<file path="config.mk">
export PLATFORM = asap7
export DESIGN_NAME = stop_debounce_ctrl
export DESIGN_NICKNAME = d
export VERILOG_FILES = /design/src/rtl/stop_ctrl_pkg.sv /design/src/rtl/stop_debounce_ctrl_sync.sv /design/src/rtl/stop_debounce_ctrl.sv
export SDC_FILE = /design/constraint.sdc
export NUM_CORES = 1
export LEC_CHECK = 0
export ABC_AREA = 1
export BUFFER_PORTS_ARGS = -buffer_cell BUFx2_ASAP7_75t_R
export CAP_MARGIN = 20
export CORE_AREA = 1.2 1.2 5.3 5.5
export CORNER = BC
export CTS_CLUSTER_SIZE = 40
export DETAILED_ROUTE_END_ITERATION = 12
export DIE_AREA = 0 0 6.5 6.7
export GPL_ROUTABILITY_DRIVEN = 0
export PLACE_DENSITY = 0.69
export SYNTH_ARGS = -nofsm -noshare
export SYNTH_HDL_FRONTEND = slang
export SYNTH_HIERARCHICAL = 1
export SYNTH_MINIMUM_KEEP_SIZE = 0
export SYNTH_SLANG_ARGS = --single-unit
</file>
<file path="constraint.sdc">
# times in ps, capacitances in fF
create_clock -name clk -period 270 [get_ports clk]
set_input_delay 40.5 -clock clk [delete_from_list [all_inputs] [get_ports clk]]
set_output_delay 40.5 -clock clk [all_outputs]
set_load 1 [all_outputs]
</file>
<file path="src/rtl/stop_ctrl_pkg.sv">
// Shared types and default constants for the stop/debounce front end.
package stop_ctrl_pkg;

    typedef enum logic [1:0] {
        IDLE         = 2'b00,
        PRESS_WAIT   = 2'b01,
        PRESSED      = 2'b10,
        RELEASE_WAIT = 2'b11
    } deb_state_t;

    localparam int DEB_CYCLES_DEF    = 4;
    localparam int SYNC_STAGES_DEF   = 2;
    localparam int RESUME_CYCLES_DEF = 16;

endpackage

</file>
<file path="src/rtl/stop_debounce_ctrl_sync.sv">
// Generic flop-chain synchronizer for asynchronous board inputs.
module btn_sync
    import stop_ctrl_pkg::*;
#(
    parameter int SYNC_STAGES = SYNC_STAGES_DEF
) (
    input  logic clk,
    input  logic rst,
    input  logic level,
    output logic synced
);

    logic [SYNC_STAGES-1:0] chain;

    always_ff @(posedge clk or posedge rst) begin
        if (rst) begin
            chain <= '0;
        end else begin
            chain <= {chain[SYNC_STAGES-2:0], level};
        end
    end

    assign synced = chain[SYNC_STAGES-1];

endmodule

</file>
<file path="src/rtl/stop_debounce_ctrl.sv">
// Button synchronizer, debounce FSM and Stop generation (hold or toggle mode).
// Optional build macro AUTO_RESUME_EN: toggle-mode Stop self-clears after RESUME_CYCLES.
module stop_debounce_ctrl
    import stop_ctrl_pkg::*;
#(
    parameter int DEB_CYCLES    = DEB_CYCLES_DEF,
    parameter int SYNC_STAGES   = SYNC_STAGES_DEF,
    parameter int RESUME_CYCLES = RESUME_CYCLES_DEF
) (
    input  logic clk,
    input  logic rst,
    input  logic btn_raw,
    input  logic mode,
    output logic Stop,
    output logic btn_clean,
    output logic btn_pulse
);

    localparam int CNT_W = $clog2(DEB_CYCLES + 1);
    localparam logic [CNT_W-1:0] DEB_LAST = CNT_W'(DEB_CYCLES);

    if (DEB_CYCLES < 1 || SYNC_STAGES < 2 || RESUME_CYCLES < 1) begin : g_param_check
        $error("stop_debounce_ctrl: illegal parameter value");
    end

    logic             sync_btn;
    deb_state_t       state, state_next;
    logic [CNT_W-1:0] cnt, cnt_next;
    logic             press_acc, release_acc;
    logic             toggle_reg;

    btn_sync #(
        .SYNC_STAGES(SYNC_STAGES)
    ) u_sync (
        .clk   (clk),
        .rst   (rst),
        .level (btn_raw),
        .synced(sync_btn)
    );

    always_ff @(posedge clk or posedge rst) begin
        if (rst) begin
            state <= IDLE;
            cnt   <= '0;
        end else begin
            state <= state_next;
            cnt   <= cnt_next;
        end
    end

    // Count consecutive samples that disagree with the accepted level; any agreeing sample restarts.
    always_comb begin
        state_next  = state;
        cnt_next    = cnt;
        press_acc   = 1'b0;
        release_acc = 1'b0;
        unique case (state)
            IDLE: begin
                if (sync_btn) begin
                    if (DEB_CYCLES == 1) begin
                        state_next = PRESSED;
                        press_acc  = 1'b1;
                    end else begin
                        state_next = PRESS_WAIT;
                        cnt_next   = CNT_W'(1);
                    end
                end
            end
            PRESS_WAIT: begin
                if (!sync_btn) begin
                    state_next = IDLE;
                    cnt_next   = '0;
                end else if (cnt + 1'b1 == DEB_LAST) begin
                    state_next = PRESSED;
                    cnt_next   = '0;
                    press_acc  = 1'b1;
                end else begin
                    cnt_next = cnt + 1'b1;
                end
            end
            PRESSED: begin
                if (!sync_btn) begin
                    if (DEB_CYCLES == 1) begin
                        state_next  = IDLE;
                        release_acc = 1'b1;
                    end else begin
                        state_next = RELEASE_WAIT;
                        cnt_next   = CNT_W'(1);
                    end
                end
            end
            RELEASE_WAIT: begin
                if (sync_btn) begin
                    state_next = PRESSED;
                    cnt_next   = '0;
                end else if (cnt + 1'b1 == DEB_LAST) begin
                    state_next  = IDLE;
                    cnt_next    = '0;
                    release_acc = 1'b1;
                end else begin
                    cnt_next = cnt + 1'b1;
                end
            end
            default: begin
                state_next = IDLE;
                cnt_next   = '0;
            end
        endcase
    end

    always_ff @(posedge clk or posedge rst) begin
        if (rst) begin
            btn_clean <= 1'b0;
            btn_pulse <= 1'b0;
        end else begin
            btn_pulse <= press_acc;
            if (press_acc) begin
                btn_clean <= 1'b1;
            end else if (release_acc) begin
                btn_clean <= 1'b0;
            end
        end
    end

`ifdef AUTO_RESUME_EN
    localparam int TMR_W = $clog2(RESUME_CYCLES + 1);
    localparam logic [TMR_W-1:0] TMR_LAST = TMR_W'(RESUME_CYCLES - 1);

    logic [TMR_W-1:0] resume_tmr;
    logic             timeout;

    assign timeout = mode && toggle_reg && (resume_tmr == TMR_LAST);

    // A press landing on the timeout edge must leave Stop released, not flip it twice.
    always_ff @(posedge clk or posedge rst) begin
        if (rst) begin
            toggle_reg <= 1'b0;
            resume_tmr <= '0;
        end else begin
            if (press_acc) begin
                toggle_reg <= timeout ? 1'b0 : ~toggle_reg;
            end else if (timeout) begin
                toggle_reg <= 1'b0;
            end
            if (press_acc || timeout || !mode || !toggle_reg) begin
                resume_tmr <= '0;
            end else begin
                resume_tmr <= resume_tmr + 1'b1;
            end
        end
    end
`else
    always_ff @(posedge clk or posedge rst) begin
        if (rst) begin
            toggle_reg <= 1'b0;
        end else if (press_acc) begin
            toggle_reg <= ~toggle_reg;
        end
    end
`endif

    always_comb begin
        Stop = mode ? toggle_reg : btn_clean;
    end

endmodule

</file>
<file path="asap7_excerpts/config.mk">
# From asap7/config.mk (excerpt)
# A value set with ?= is a default, which the design's own settings replace.
export DONT_USE_CELLS          = *x1p*_ASAP7* *xp*_ASAP7*
export DONT_USE_CELLS          += SDF* ICG*
export IO_PLACER_H             ?= M4
export IO_PLACER_V             ?= M5
export MIN_ROUTING_LAYER       ?= M2
export MIN_CLK_ROUTING_LAYER   ?= M4
export MAX_ROUTING_LAYER       ?= M7
</file>
<file path="asap7_excerpts/tech.lef">
# From asap7/lef/asap7_tech_1x_201209.lef (excerpt)
LAYER M2
  TYPE ROUTING ;
  DIRECTION HORIZONTAL ;
  WIDTH 0.018 ;
  PITCH 0.045 0.036 ;
END M2
LAYER M3
  TYPE ROUTING ;
  DIRECTION VERTICAL ;
  PITCH 0.036 ;
  WIDTH 0.018 ;
END M3
LAYER M4
  TYPE ROUTING ;
  DIRECTION HORIZONTAL ;
  PITCH 0.048 ;
  WIDTH 0.024 ;
END M4
LAYER M5
  TYPE ROUTING ;
  DIRECTION VERTICAL ;
  PITCH 0.048 ;
  WIDTH 0.024 ;
END M5
LAYER M6
  TYPE ROUTING ;
  DIRECTION HORIZONTAL ;
  PITCH 0.064 ;
  WIDTH 0.032 ;
END M6
LAYER M7
  TYPE ROUTING ;
  DIRECTION VERTICAL ;
  PITCH 0.064 ;
  WIDTH 0.032 ;
  TYPE ROUTING ;
  DIRECTION VERTICAL ;
END M7
# From asap7/lef/asap7sc7p5t_28_R_1x_220121a.lef (excerpt)
SITE asap7sc7p5t
  CLASS CORE ;
  SIZE 0.054 BY 0.270 ;
END asap7sc7p5t
</file>
<file path="asap7_excerpts/setRC.tcl">
# From asap7/setRC.tcl (excerpt)
# kohm/um and fF/um, for estimates until the routed wires are extracted.
set_layer_rc -layer M2 -resistance 4.62311E-02 -capacitance 1.84542E-01
set_layer_rc -layer M3 -resistance 3.63251E-02 -capacitance 1.53955E-01
set_layer_rc -layer M4 -resistance 2.03083E-02 -capacitance 1.89434E-01
set_layer_rc -layer M5 -resistance 1.93005E-02 -capacitance 1.71593E-01
set_layer_rc -layer M6 -resistance 1.18619E-02 -capacitance 1.76146E-01
set_layer_rc -layer M7 -resistance 1.25311E-02 -capacitance 1.47030E-01
set_wire_rc -signal -resistance 3.23151E-02 -capacitance 1.73323E-01
set_wire_rc -clock -resistance 5.13971E-02 -capacitance 1.44549E-01
</file>
<file path="asap7_excerpts/cells.lib">
/* Excerpt of the cell library that the flow read, with its values unchanged. Cells: for some kinds
   of gate, the type with the most total area after synthesis of the first run. It also covers part
   of the worst setup path after synthesis of the first run. Delay tables are given for some arcs of
   that path. All files have the units and conditions of the first. Other cells, attributes and
   tables are omitted. */
/* asap7/lib/NLDM/asap7sc7p5t_AO_RVT_FF_nldm_211120.lib.gz */
library (asap7sc7p5t_AO_RVT_FF_nldm_211120) {
  delay_model : table_lookup;
  capacitive_load_unit (1,ff);
  leakage_power_unit : "1pW";
  time_unit : "1ps";
  voltage_unit : "1V";
  input_threshold_pct_fall : 50;
  input_threshold_pct_rise : 50;
  nom_temperature : 0;
  nom_voltage : 0.77;
  output_threshold_pct_fall : 50;
  output_threshold_pct_rise : 50;
  slew_lower_threshold_pct_fall : 10;
  slew_lower_threshold_pct_rise : 10;
  slew_upper_threshold_pct_fall : 90;
  slew_upper_threshold_pct_rise : 90;
  operating_conditions (PVT_0P77V_0C) {
    process : 1;
    temperature : 0;
    voltage : 0.77;
  }
  cell (AOI21x1_ASAP7_75t_R) {
    area : 0.11664;
    leakage_power () {
      value : 80.7926;
    }
    pin (Y) {
      direction : output;
      function : "(!A1 * !B) + (!A2 * !B)";
    }
    pin (A1) {
      direction : input;
      capacitance : 1.23979;
    }
    pin (A2) {
      direction : input;
      capacitance : 1.08977;
    }
    pin (B) {
      direction : input;
      capacitance : 1.24162;
    }
  }
}
/* asap7/lib/NLDM/asap7sc7p5t_INVBUF_RVT_FF_nldm_220122.lib.gz */
library (asap7sc7p5t_INVBUF_RVT_FF_nldm_211120) {
  lu_table_template (delay_template_7x7_x1) {
    variable_1 : input_net_transition;
    variable_2 : total_output_net_capacitance;
  }
  cell (INVx4_ASAP7_75t_R) {
    area : 0.08748;
    pin (Y) {
      direction : output;
      function : "!A";
      timing () {
        related_pin : "A";
        timing_sense : negative_unate;
        timing_type : combinational;
        cell_rise (delay_template_7x7_x1) {
          index_1 ("5, 10, 20, 40, 80, 160, 320");
          index_2 ("2.88, 5.76, 11.52, 23.04, 46.08, 92.16, 184.32");
          values ( \
            "4.96715, 6.92982, 10.8259, 18.5034, 33.8293, 64.4853, 125.813", \
            "6.37304, 8.66203, 12.5825, 20.2706, 35.6585, 66.3182, 127.541", \
            "8.36715, 11.3592, 15.9754, 23.7326, 39.1023, 69.7476, 131.038", \
            "11.0882, 15.041, 21.2557, 30.6438, 46.227, 76.6859, 138.175", \
            "14.8616, 20.26, 28.5078, 41.0482, 59.808, 90.3756, 151.454", \
            "20.4777, 27.5281, 38.6794, 55.2706, 80.6182, 118.057, 180.04", \
            "28.8855, 38.342, 52.9133, 75.3849, 109.397, 159.118, 234.231" \
          );
        }
      }
    }
    pin (A) {
      direction : input;
      capacitance : 2.5933;
    }
  }
}
/* asap7/lib/NLDM/asap7sc7p5t_SIMPLE_RVT_FF_nldm_211120.lib.gz */
library (asap7sc7p5t_SIMPLE_RVT_FF_nldm_250407) {
  cell (NAND3x1_ASAP7_75t_R) {
    area : 0.16038;
    cell_leakage_power : 109.163;
    leakage_power () {
      value : 109.163;
    }
    pin (Y) {
      direction : output;
      function : "(!A) + (!B) + (!C)";
    }
    pin (A) {
      direction : input;
      capacitance : 1.42068;
    }
    pin (B) {
      direction : input;
      capacitance : 1.38196;
    }
    pin (C) {
      direction : input;
      capacitance : 1.33341;
    }
  }
}
/* asap7/lib/NLDM/asap7sc7p5t_SEQ_RVT_FF_nldm_220123.lib */
library (asap7sc7p5t_SEQ_RVT_FF_nldm_220123) {
  lu_table_template (delay_template_7x7) {
    variable_1 : input_net_transition;
    variable_2 : total_output_net_capacitance;
  }
  cell (DFFASRHQNx1_ASAP7_75t_R) {
    area : 0.37908;
    leakage_power () {
      value : 190.671;
    }
    pin (QN) {
      direction : output;
      function : "IQN";
      timing () {
        related_pin : "CLK";
        timing_sense : non_unate;
        timing_type : rising_edge;
        cell_fall (delay_template_7x7) {
          index_1 ("5, 10, 20, 40, 80, 160, 320");
          index_2 ("0.72, 1.44, 2.88, 5.76, 11.52, 23.04, 46.08");
          values ( \
            "36.5224, 40.4407, 46.7566, 56.3899, 71.9257, 99.6584, 153.253", \
            "38.0546, 41.9779, 48.2945, 57.9249, 73.4601, 101.169, 154.744", \
            "40.8568, 44.7739, 51.0991, 60.73, 76.2625, 103.966, 157.508", \
            "45.0069, 48.9207, 55.2367, 64.8754, 80.4174, 108.155, 161.747", \
            "50.5199, 54.4289, 60.7485, 70.3828, 85.9414, 113.695, 167.257", \
            "57.7569, 61.6462, 67.9493, 77.5765, 93.1119, 120.851, 174.49", \
            "66.8251, 70.6945, 76.9778, 86.5942, 102.135, 129.85, 183.41" \
          );
        }
      }
    }
    pin (CLK) {
      direction : input;
      capacitance : 0.503152;
    }
    pin (D) {
      direction : input;
      capacitance : 0.623429;
    }
    pin (RESETN) {
      direction : input;
      capacitance : 0.802909;
    }
    pin (SETN) {
      direction : input;
      capacitance : 1.16446;
    }
    ff (IQN,IQNN) {
      clear : "!SETN";
      clocked_on : "CLK";
      next_state : "!D";
      preset : "!RESETN";
    }
  }
}
</file>
# == After elaboration in Yosys (flattened, before gate mapping) ==
# Cells that the tools add are included.
# totals
mem_bits_ro,0
wordCells,41
mem_count,0
output_inout_bits,3
ramBits,0
in_bits,4
latch_bits,0
register_bits,10
# classes
n_lt_le_gt_ge,0
muxes,21
add_sub_neg,1
n_eq_ne,8
n_mul,0
shifts,0
div,0
reduce_logical,4
n_bitwise,1
# op_table
op,count
2-to-1 mux 3 bit,5
2-to-1 mux 2 bit,6
one-hot mux 3 bit (4 select lines),1
2-to-1 mux 1 bit,8
one-hot mux 2 bit (4 select lines),1
"== test 2 bit, second input constant",2
AND reduction 4 bit,1
"adder 3 x 1 -> 3 bit, second input constant",1
"== test 3 bit, second input constant",1
"inequality test 3 x 2 -> 1 bit, second input constant",1
"inequality test 3 bit, second input constant",1
"== test 2 x 1 -> 1 bit, second input constant",1
logical NOT 2 bit,1
"inequality test 2 x 1 -> 1 bit, second input constant",1
"inequality test 2 bit, second input constant",1
AND reduction 2 bit,1
nonzero test 2 bit,1
inverter 1 bit,1

# == Logic depth before layout (Yosys ltp) ==
# Gate-level depths: netlist of the first run.
# depth
ltp_word,7
depth_mapped,5
ltp_nobuf,5

# == Cells and area by module ==
# Netlist of the first run, hierarchy kept.
# modules_own_cells
module,cells_each,instances,seq_area_each_um2,area_each_um2
stop_debounce_ctrl,46,1,3.033,6.780
btn_sync,6,1,0.758,1.021

# == Worst setup path before layout of the first run ==
# OpenSTA, ideal clock, no wires.
# synth_timing
path_type,register -> register
startpoint,reg state[0]
endpoint,reg btn_clean
path_slack_ps,139.5
path_buffers,0
setup_ps,15.0
required_ps,255.0
stages_incl_launch_ff,6
arrival_time_ps,115.5
synth_period_minus_slack_ps,130.5
path_cell_list,DFFASRHQNx1 INVx4 NAND3x1 INVx1 NAND2x1 NAND2x2
# synth_between
elab_chain_len,3
elab_cells_between_ends,6
classes_between,2 x eq/ne; 3 x mux; 1 x reduce/logical
# synth_lines
item,line,rtl
start: declaration,stop_debounce_ctrl.sv:27,"deb_state_t state, state_next;"
start signal: assignment,stop_debounce_ctrl.sv:46,state <= state_next;
== test 2 x 1 -> 1 bit or == test 2 bit (tied branches),stop_debounce_ctrl.sv:57,unique case (state)
2-to-1 mux 1 bit,stop_debounce_ctrl.sv:57,
2-to-1 mux 1 bit or nonzero test 2 bit (tied branches),--,
end signal: assignment,stop_debounce_ctrl.sv:113,btn_clean <= 1'b0;
end signal: assignment,stop_debounce_ctrl.sv:118,btn_clean <= 1'b1;
end signal: assignment,stop_debounce_ctrl.sv:120,btn_clean <= 1'b0;
end: declaration,stop_debounce_ctrl.sv:15,"output logic btn_clean,"
# Several ways; a longest one is shown, not always the timed one.
# A chain may end at the register's enable or synchronous reset.

# == Worst setup path in the final report of the first run ==
# layout_timing
startpoint,reg toggle_reg
endpoint,out Stop
# layout_between
elab_chain_len,1
# layout_lines
item,line,rtl
start: declaration,stop_debounce_ctrl.sv:30,logic toggle_reg;
start signal: assignment,stop_debounce_ctrl.sv:157,toggle_reg <= ~toggle_reg;
2-to-1 mux 1 bit,stop_debounce_ctrl.sv:163,Stop = mode ? toggle_reg : btn_clean;
end: declaration,stop_debounce_ctrl.sv:14,"output logic Stop,"
# No other way between the ends.

# == Cells and area after synthesis of the first run, for the excerpt's cell types ==
# synth_cells_by_type
cell,count,total_area_um2
DFFASRHQNx1,10,3.791
NAND3x1,3,0.481
AOI21x1,4,0.467
INVx4,1,0.087
types not in the excerpt (13),34,2.974
total,52,7.800

# == Slew, load and delay along the worst setup path after synthesis of the first run ==
# OpenSTA, ideal clock, no wires.
# synth_path_start
path_type,register -> register
launch_clk_at_ps,0.0
# synth_arcs
cell,pins,edge_in_out,in_slew_ps,load_cap_fF,cell_delay_ps
DFFASRHQNx1,CLK->QN,rise->fall,0.0,5.72,54.7
INVx4,A->Y,fall->rise,40.3,5.56,14.8
NAND3x1,A->Y,rise->fall,18.0,2.73,12.9
INVx1,A->Y,fall->rise,19.7,1.08,10.0
NAND2x1,B->Y,rise->fall,12.0,3.36,12.6
NAND2x2,A->Y,fall->rise,18.6,0.62,10.5
# synth_path_end
arrival_time_ps,115.5
required_ps,255.0
path_slack_ps,139.5

==> run_results.csv, run 1 <==
group,metric,value,unit
critical_path,cp_slowest_stage_delay,51,ps
clock_network,cts.clk_slew.worst_paths,13,ps
critical_path,timing.critical_path.from_type,"flip-flop",
critical_path,slowest_stage,"DFFASRHQNx1",
layout,drive_above_1_share,34.8,%
layout,fillers,104,
synth,synth_comb_area_leader,"simple AND/OR/NAND/NOR gates",
critical_path,worstRegToRegCells,4,
critical_path,critical_path_class,"flip-flop to output pin",
power,power.leakage,4.17,nW
clock_network,clockBufferDepth,2,
power,p_per_area,23000,nW/µm²
drt,wirelength,99,µm
synth,synth_area,7.80,µm²
synth,synth_seq_area_share,48.6,%
synth,synth-xor-area-share,2.24,%
grt,grt_max_degree,9,
grt,grt_usage,3.67,%
floorplanning,row_count,15,
critical_path,arrival,124,ps
timing,whs,9.03,ps
floorplanning,core_area,16.4,µm²
drt,routedWlPerCell,1.00,µm
clock_network,cts_post_setup_buffers_inserted,0,
timing,hold_viol,0,
grt,grt_pass1_vias,452,
layout,fin_cells,99,
timing,finalCritPeriodShare,60.8,%
clock_network,cts_tree,"done",
drt,drtAntennaViolNets,0,
layout,area_growth_syn_to_layout,24.1,%
layout,fin_util,59.0,%
synth,synth-simple-area-share,26.9,%
synth,synth.largest_area_cell,"DFFASRHQNx1",
worst_hold_path,hp-class,"input port to asynchronous set/reset pin",
floorplanning,ios,7,
critical_path,path_cells,"NAND2x1 -> OA21x2 -> BUFx2",
power,vdd_drop_max,0.00453,V
synth,synth.ff_latch_count,10,
drt,vias_per_cell,4.31,
synth,netlist.area_leader.share,48.6,%
layout,diodes,0,
clock_network,cts.htree.levels,1,
synth,synth-compound-area-share,11.6,%
run_status,status,"finished clean",
place,dp_hpwl,82.8,µm
power,p_int,125,µW
timing,worstMarginPinSlew,50.5,ps
synth,syn_inst,52,
clock_network,clock_latency,29,ps
critical_path,r2r_start,"state[1]",
synth,yosysWarnings,33,
critical_path,worstPathMaxFanout,3,
grt,grt_pass1_wl,186,µm
grt,grt-ovfl-total,0,
layout,final_cell_mix,"DFFASRHQNx1 (10), TIEHIx1 (10), BUFx2 (9)",
clock_network,ctsHoldBuffers,0,
layout,largest_register,"cnt",
layout,layout.nets,75,
layout,post-route-cell-area,9.68,µm²
floorplanning,die_w,6.50,µm
drt,drtIter0Drc,3,
drt,vias,427,
layout,top_regs,"cnt (3), state (2), u_sync/chain (2)",
timing,setup_viol,0,
synth,synth_top_cells_by_area,"DFFASRHQNx1 (49%), NAND3x1 (6.2%), AOI21x1 (6.0%), NAND2x2 (5.6%), NOR2x1 (5.6%)",
place,placed_area,9.46,µm²
power,seqPwrFrac,42.2,%
power,clock_power_share,14.8,%
synth,synth-adder-area-share,0,%
synth,synth.avg_cell_area,0.150,µm²
timing,fin_ws,106,ps
clock_network,numClockSinks,10,
timing,rsz0062_at_grt,"false",
place,port_buffers,6,
power,switchingPower,97.7,µW
timing,drv_slew,0,
power,p_sw_share,43.9,%
timing,max_freq,6.09,GHz
layout,largest_reg_flops,3,
clock_network,cts_made_buffers,3,
place,dp_slack,136,ps
job,maxCapViolCount,0,
drt,first_pass_iters,2,
power,total_power,223,µW
drt,drcViolationCount,0,
timing,fin_skew,1.41,ps
critical_path,end_kind,"output pin",
critical_path,timing.rr.end,"cnt[2]",
critical_path,cp.required,230,ps
synth,yosys.cell_types.count,17,
timing,min_period,164,ps
floorplanning,start_util,47.6,%
power,power_frac_comb,43.0,%
floorplanning,dieHeight,6.70,µm
floorplanning,dieArea,43.6,µm²
clock_network,ctsResizeCount,0,
timing,setup-tns-final,0,ps
critical_path,r2r_slack,134,ps
clock_network,clockRootBuffer,"BUFx2",
timing,slew_headroom,84.2,%
place,dp.cells,96,
cell families (layout without fill, tap and decap cells):
family,Yosys count,count (layout)
XOR/XNOR,1,1
other,2,10
flip-flops,10,10
buffers and inverters,13,22
AO/OA/AOI/OAI,8,8
AND/OR/NAND/NOR,18,18
worst max path at each step:
stage          startpoint   endpoint  slack, ps  cells past startpoint
5_1_grt        toggle_reg       Stop        100                      3
2_1_floorplan    state[0]  btn_clean        140                      5
3_5_place_dp     state[0]  btn_clean        136                      5
3_3_place_gp     state[0]  btn_clean        137                      5
6_report       toggle_reg       Stop        106                      3
4_1_cts        toggle_reg       Stop        106                      3
cell usage after synthesis:
master       count
DFFASRHQNx1     10
INVx1            7
NOR2x1           5
AOI21x1          4
INVx3            4
AND2x2           3
NAND2x2          3
NAND3x1          3
NAND2x1          2
OA21x2           2
OAI21x1          2
TIEHIx1          2
INVx2            1
INVx4            1
NOR2x2           1
NOR3x1           1
XNOR2x1          1
critical path: cells and delay by family, from the launching register on:
kind	cells	cell delay (ps)
and+or+nand+nor	1	14
AOI/OAI and AO/OA	1	16
buffers and inverters	1	13
DFF	1	51
area by class of cell:
type	count	area [µm²]	area share, %
Tap cell	30	0.875	9.04
Multi-Input combinational cell	27	3.18	32.8
Sequential cell	10	3.79	39.2
Clock buffer	3	0.219	2.26
Tie cell	10	0.437	4.52
Inverter	13	0.744	7.68
Timing Repair Buffer	6	0.437	4.52
routing by layer:
metal  vias up  routed length [µm]  global-route usage, %
M1         175                   -                      -
M2         234                  43                   6.95
M3          12                  46                   6.86
M4           6                   5                   1.94
M5           0                   3                   2.47
M6           0                   0                      0
M7           -                   0                      0
power groups by stage:
stage / Sequential (mW) / Combinational [mW] / Clock, mW
3_3_place_gp: 0.0952 / 0.0959 / 0
4_1_cts: 0.0942 / 0.0968 / 0.0338
6_report: 0.0940 / 0.0958 / 0.0329
2_1_floorplan: 0.0938 / 0.0853 / 0
5_1_grt: 0.0956 / 0.102 / 0.0365
3_5_place_dp: 0.0954 / 0.0966 / 0
Note: power is estimated with default switching activity, not from simulation.
==> run 2: changes to the inputs <==
Settings changed: ABC_AREA 1 to 0, PLACE_DENSITY 0.69 to 0.67.
Clock period 270 ps to 138 ps, I/O delays scaled along.
==> run 2 against run 1 <==
Hold slack worse by 7.8 ps. Non-clock buffer count is 11 higher. Cell count is 3.0% higher. Clock skew is 0.071 ps higher. Largest power group unchanged.
==> run_results.csv, run 2 <==
group,metric,value,unit
power,p_sw_share,33.7,%
synth,ys.flop_type,"DFFASRHQNx1",
synth,synth_area,7.20,µm²
run_status,status,"finished clean",
critical_path,worstRegToRegCells,3,
power,power_frac_comb,47.0,%
grt,grt_pass1_vias,480,
place,placed_area,9.04,µm²
grt,grt_pass1_wl,204,µm
layout,drive_above_1_share,47.2,%
drt,wl_m2,45,µm
synth,synth_seq_area_share,52.6,%
layout,fillers,93,
critical_path,critPathBufInv,0,
floorplanning,dieArea,43.6,µm²
clock_network,numClockSinks,10,
place,dp_hpwl,94.3,µm
synth,synth.ff_latch_count,10,
timing,hold_viol,0,
synth,synth-async-reset-ratio,100,%
critical_path,critPathLaunch,"cnt[1]",
place,dp.cells,90,
critical_path,crit_family,"flip-flops",
timing,fin_ws,2.43,ps
timing,setup-tns-final,0,ps
drt,routed-wl-m3,63,µm
critical_path,worstSetupPathDepth,3,
timing,rsz0062_at_grt,"true",
drt,drtIter0Drc,4,
timing,worstMarginPinSlew,50.2,ps
synth,syn_inst,44,
layout,largest_reg_flops,3,
drt,vias_per_cell,4.51,
layout,area_growth_syn_to_layout,40.3,%
power,clock_power_share,19.4,%
worst_hold_path,hold_depth,2,
timing,max_freq,7.38,GHz
power,seqPwrFrac,33.6,%
power,p_int,343,µW
power,power.leakage,4.64,nW
floorplanning,dieHeight,6.70,µm
floorplanning,start_util,43.9,%
timing,slew_headroom,84.3,%
floorplanning,core_area,16.4,µm²
layout,layout_commonest_cell,"BUFx2",
floorplanning,row_count,15,
timing,min_period,136,ps
drt,vias,460,
clock_network,cts.htree.levels,1,
drt,first_pass_iters,2,
floorplanning,die_w,6.50,µm
drt,routedWlPerCell,1.16,µm
synth,yosys.cell_count.top_type,"DFFASRHQNx1",
worst_hold_path,hp-class,"input port to flip-flop",
power,switchingPower,174,µW
layout,final_cell_mix,"BUFx2 (11), DFFASRHQNx1 (10), TIEHIx1 (10)",
layout,post-route-cell-area,10.1,µm²
clock_network,clockBufferDepth,2,
critical_path,arrival,151,ps
grt,grt_max_degree,9,
timing,setup_viol,0,
drt,wl_m4,6,µm
floorplanning,ios,7,
timing,finalCritPeriodShare,98.2,%
drt,wirelength,118,µm
layout,fin_cells,102,
critical_path,cp.required,154,ps
critical_path,cp_slowest_stage_delay,57,ps
power,total_power,517,µW
layout,layout.nets,77,
timing,drv_slew,0,
clock_network,clock_latency,29,ps
layout,largest_register,"cnt",
timing,fin_skew,1.49,ps
layout,top_regs,"cnt (3), state (2), u_sync/chain (2)",
grt,grt-ovfl-total,0,
critical_path,r2r_start,"cnt[1]",
synth,yosys-top-cells-count,"DFFASRHQNx1 (10), INVx1 (6), NAND2x1 (4)",
critical_path,timing.critical_path.from_type,"flip-flop",
job,maxCapViolCount,0,
place,port_buffers,6,
layout,diodes,0,
power,p_per_area,51200,nW/µm²
synth,synth.largest_area_cell,"DFFASRHQNx1",
drt,drtAntennaViolNets,0,
worst_hold_path,hold_start,"btn_raw",
critical_path,path_cells,"NOR2x2 -> AND5x2 -> XNOR2x1",
clock_network,cts_made_buffers,3,
critical_path,end_kind,"flip-flop",
critical_path,slowest_stage,"DFFASRHQNx1",
clock_network,cts.clk_slew.worst_paths,15,ps
critical_path,critical_path_class,"flip-flop to flip-flop",
synth,yosys.cell_types.count,21,
power,vdd_drop_max,0.0110,V
drt,drcViolationCount,0,
synth,synth_top_cells_by_area,"DFFASRHQNx1 (53%), NAND2x1 (4.9%), XNOR2x2 (4.5%), AND5x2 (4.0%), INVx1 (3.6%)",
critical_path,worstPathMaxFanout,4,
clock_network,clockRootBuffer,"BUFx2",
clock_network,cts_tree,"done",
synth,synth.avg_cell_area,0.164,µm²
synth,netlist.area_leader.share,52.6,%
grt,grt_usage,3.91,%
place,dp_slack,2.81,ps
synth,yosysWarnings,33,
[run 2: power groups by stage]
stage | Sequential (mW) | Clock (mW) | Combinational, mW
finish | 0.173 | 0.100 | 0.243
floorplan | 0.177 | 0 | 0.163
global route | 0.175 | 0.105 | 0.256
CTS | 0.175 | 0.101 | 0.218
global placement | 0.178 | 0 | 0.204
detailed placement | 0.180 | 0 | 0.206
[run 2: final timing paths]
path / end / slack [ps]
worst max-delay path: toggle_reg / 2
worst min-delay path: u_sync/chain[0] / 1
worst max register to register: toggle_reg / 2
worst min register to register: u_sync/chain[1] / 35
max in group asynchronous: cnt[1] / 99
min in group asynchronous: u_sync/chain[0] / 12
[run 2: cell families (layout without fill, tap and decap cells)]
group	Yosys count	after routing	share of synthesized area (%)
AND/OR/NAND/NOR	13	13	20.6
XOR/XNOR	4	4	9.11
AO/OA/AOI/OAI	5	5	7.69
buffers and inverters	10	30	8.70
flip-flops	10	10	52.6
other	2	10	1.21
[run 2: cell type report]
type	instances	area (µm²)	share of cell area (%)
Tie cell	10	0.437	4.33
Tap cell	30	0.875	8.66
Sequential cell	10	3.79	37.5
Inverter	9	0.481	4.76
Timing Repair Buffer	17	1.43	14.1
Multi-Input combinational cell	22	2.70	26.7
Clock buffer	4	0.394	3.90
[run 2: worst reg2reg max path: cells and delay by family, from the launching register on]
family	cells	stage delay, ps
XOR/XNOR	1	17
flip-flops	1	57
AND/OR/NAND/NOR	2	49
[run 2: routing by layer]
layer | vias to the layer above | part of all wire, % | global-route usage (%)
M4 | 6 | 5.1 | 1.75
M7 | - | 0 | 0
M3 | 14 | 53 | 8.84
M5 | 0 | 1.7 | 1.85
M2 | 258 | 38 | 6.61
M6 | 0 | 0 | 0
M1 | 182 | - | -
[run 2: stage by stage]
step	hold WS, ps	utilization [%]
5_1_grt	0.00850	61.6
3_3_place_gp	20.9	55.1
4_1_cts	0.375	58.9
3_5_place_dp	21.2	55.1
6_report	1.19	61.6
2_1_floorplan	6.37	-
[run 2: what timing repair did]
action | in CTS | in global routing
hold buffers | 2 | 1
hold endpoints to repair | 3 | 1
gates resized for setup | 0 | 1
pin swaps | 0 | 3
setup buffers | 1 | 4
endpoints found under the setup margin | 1 | 3
==> run 3: changes to the inputs <==
Settings changed: SETUP_SLACK_MARGIN set to 40.0.
==> run 3 against run 2 <==
First-iteration DRC count increased by 75%. Fmax is 0.39% higher. Clock skew up 0.27 ps. Die area unchanged. Combinational power up 22%.
==> run_results.csv, run 3 (synthesized netlist as in run 2, its figures left out) <==
group,metric,value,unit
run_status,status,"finished clean",
timing,setup_viol,0,
power,power.leakage,5.32,nW
critical_path,r2r_slack,8,ps
timing,fin_skew,1.76,ps
critical_path,end_kind,"output pin",
layout,area_growth_syn_to_layout,50.8,%
clock_network,clock_latency,30,ps
critical_path,timing.critical_path.from_type,"flip-flop",
grt,use_m2,7.91,%
layout,drive_above_1_share,54.4,%
layout,largest_register,"cnt",
clock_network,cts_made_buffers,3,
drt,drtAntennaViolNets,0,
clock_network,numClockSinks,10,
power,vdd_drop_max,0.0142,V
clock_network,cts.htree.levels,1,
timing,fin_ws,2.96,ps
layout,post-route-cell-area,10.9,µm²
drt,vias_per_cell,4.18,
floorplanning,dieHeight,6.70,µm
floorplanning,start_util,43.9,%
critical_path,critical_path_class,"flip-flop to output pin",
clock_network,clockRootBuffer,"BUFx2",
place,dp.cells,90,
critical_path,worstPathMaxFanout,2,
drt,drtIter0Drc,7,
grt,grt-ovfl-total,0,
grt,busiest_layer,"M3",
floorplanning,core_area,16.4,µm²
critical_path,r2r_start,"cnt[1]",
critical_path,worstRegToRegCells,4,
grt,grt_pass1_vias,497,
layout,final-seq-area,3.79,µm²
clock_network,clockBufferDepth,2,
timing,rsz0062_at_grt,"true",
timing,finalCritPeriodShare,97.9,%
layout,multiInputGateArea,2.76,µm²
grt,grt_usage,4.17,%
layout,top_regs,"cnt (3), state (2), u_sync/chain (2)",
drt,vias,456,
floorplanning,ios,7,
layout,layout.nets,84,
drt,wirelength,113,µm
layout,layout_commonest_cell,"BUFx3",
floorplanning,dieArea,43.6,µm²
layout,final_cell_mix,"BUFx3 (15), DFFASRHQNx1 (10), TIEHIx1 (10), BUFx2 (10), INVx1 (5)",
floorplanning,die_w,6.50,µm
place,placed_area,9.00,µm²
floorplanning,row_count,15,
timing,min_period,135,ps
worst_hold_path,hp-class,"input port to asynchronous set/reset pin",
drt,first_pass_iters,2,
place,dp_slack,3.66,ps
layout,diodes,0,
timing,hold_viol,0,
grt,grt_pass1_wl,212,µm
timing,slew_headroom,84.0,%
place,port_buffers,6,
critical_path,timing.rr.end,"cnt[2]",
clock_network,cts_tree,"done",
drt,routedWlPerCell,1.04,µm
grt,m4_usage,1.75,%
layout,fin_cells,109,
grt,use_m3,7.93,%
timing,drv_slew,0,
power,total_power,572,µW
job,maxCapViolCount,0,
timing,worstMarginPinSlew,51.2,ps
drt,drcViolationCount,0,
power,p_per_area,52700,nW/µm²
layout,fillers,78,
critical_path,cp.required,117,ps
grt,grt_max_degree,9,
critical_path,arrival,114,ps
layout,largest_reg_flops,3,
clock_network,cts.clk_slew.worst_paths,15,ps
timing,max_freq,7.41,GHz
place,dp_hpwl,77.3,µm
-- run 3: area by class of cell --
cell class | instances | area share [%]
Clock buffer | 4 | 3.62
Inverter | 9 | 4.56
Tap cell | 30 | 8.05
Tie cell | 10 | 4.03
Multi-Input combinational cell | 22 | 25.4
Sequential cell | 10 | 34.9
Timing Repair Buffer | 24 | 19.5
-- run 3: what timing repair did --
action / in CTS / in global routing
hold buffers: 3 / 1
endpoints found under the setup margin: 11 / 11
setup buffers: 10 / 1
pin swaps: 15 / 1
endpoints found under the hold margin: 3 / 1
gates resized for setup: 5 / 0
-- run 3: stage by stage --
step           setup TNS, ps  util (%)  hold WS, ps
6_report                   0      66.2         11.5
5_1_grt                -2.46      66.2         11.1
4_1_cts                    0      65.2        0.179
3_5_place_dp               0      54.8         21.0
3_3_place_gp               0      54.8         20.9
2_1_floorplan              0         -         6.37
-- run 3: metal layers --
metal  share of wire [%]  vias to the layer above  routed length (µm)
M7                     0                        -                   0
M5                   4.4                        0                   5
M1                     -                      196                   -
M2                    36                      235                  41
M3                    50                       18                  56
M4                   8.0                        7                   9
M6                     0                        0                   0
-- run 3: how the worst max path moves through the flow --
stage                from    endpoint  cells after the start
2_1_floorplan    state[1]   btn_clean                      3
3_3_place_gp       cnt[1]  toggle_reg                      3
3_5_place_dp       cnt[1]  toggle_reg                      3
4_1_cts        toggle_reg        Stop                      3
5_1_grt        toggle_reg        Stop                      3
6_report       toggle_reg        Stop                      3
-- run 3: report_power, final --
group          internal (mW)  switching, mW  leakage (nW)  total, mW
combinational          0.183          0.113          3.92      0.297
sequential             0.140         0.0349          1.12      0.175
clock                 0.0614         0.0393         0.283      0.101
-- run 3: critical path, cell delays in order (launching register included) --
cell and delay [ps]:
DFFASRHQNx1 46, NAND2x1 10, OA21x2 16, BUFx3 12
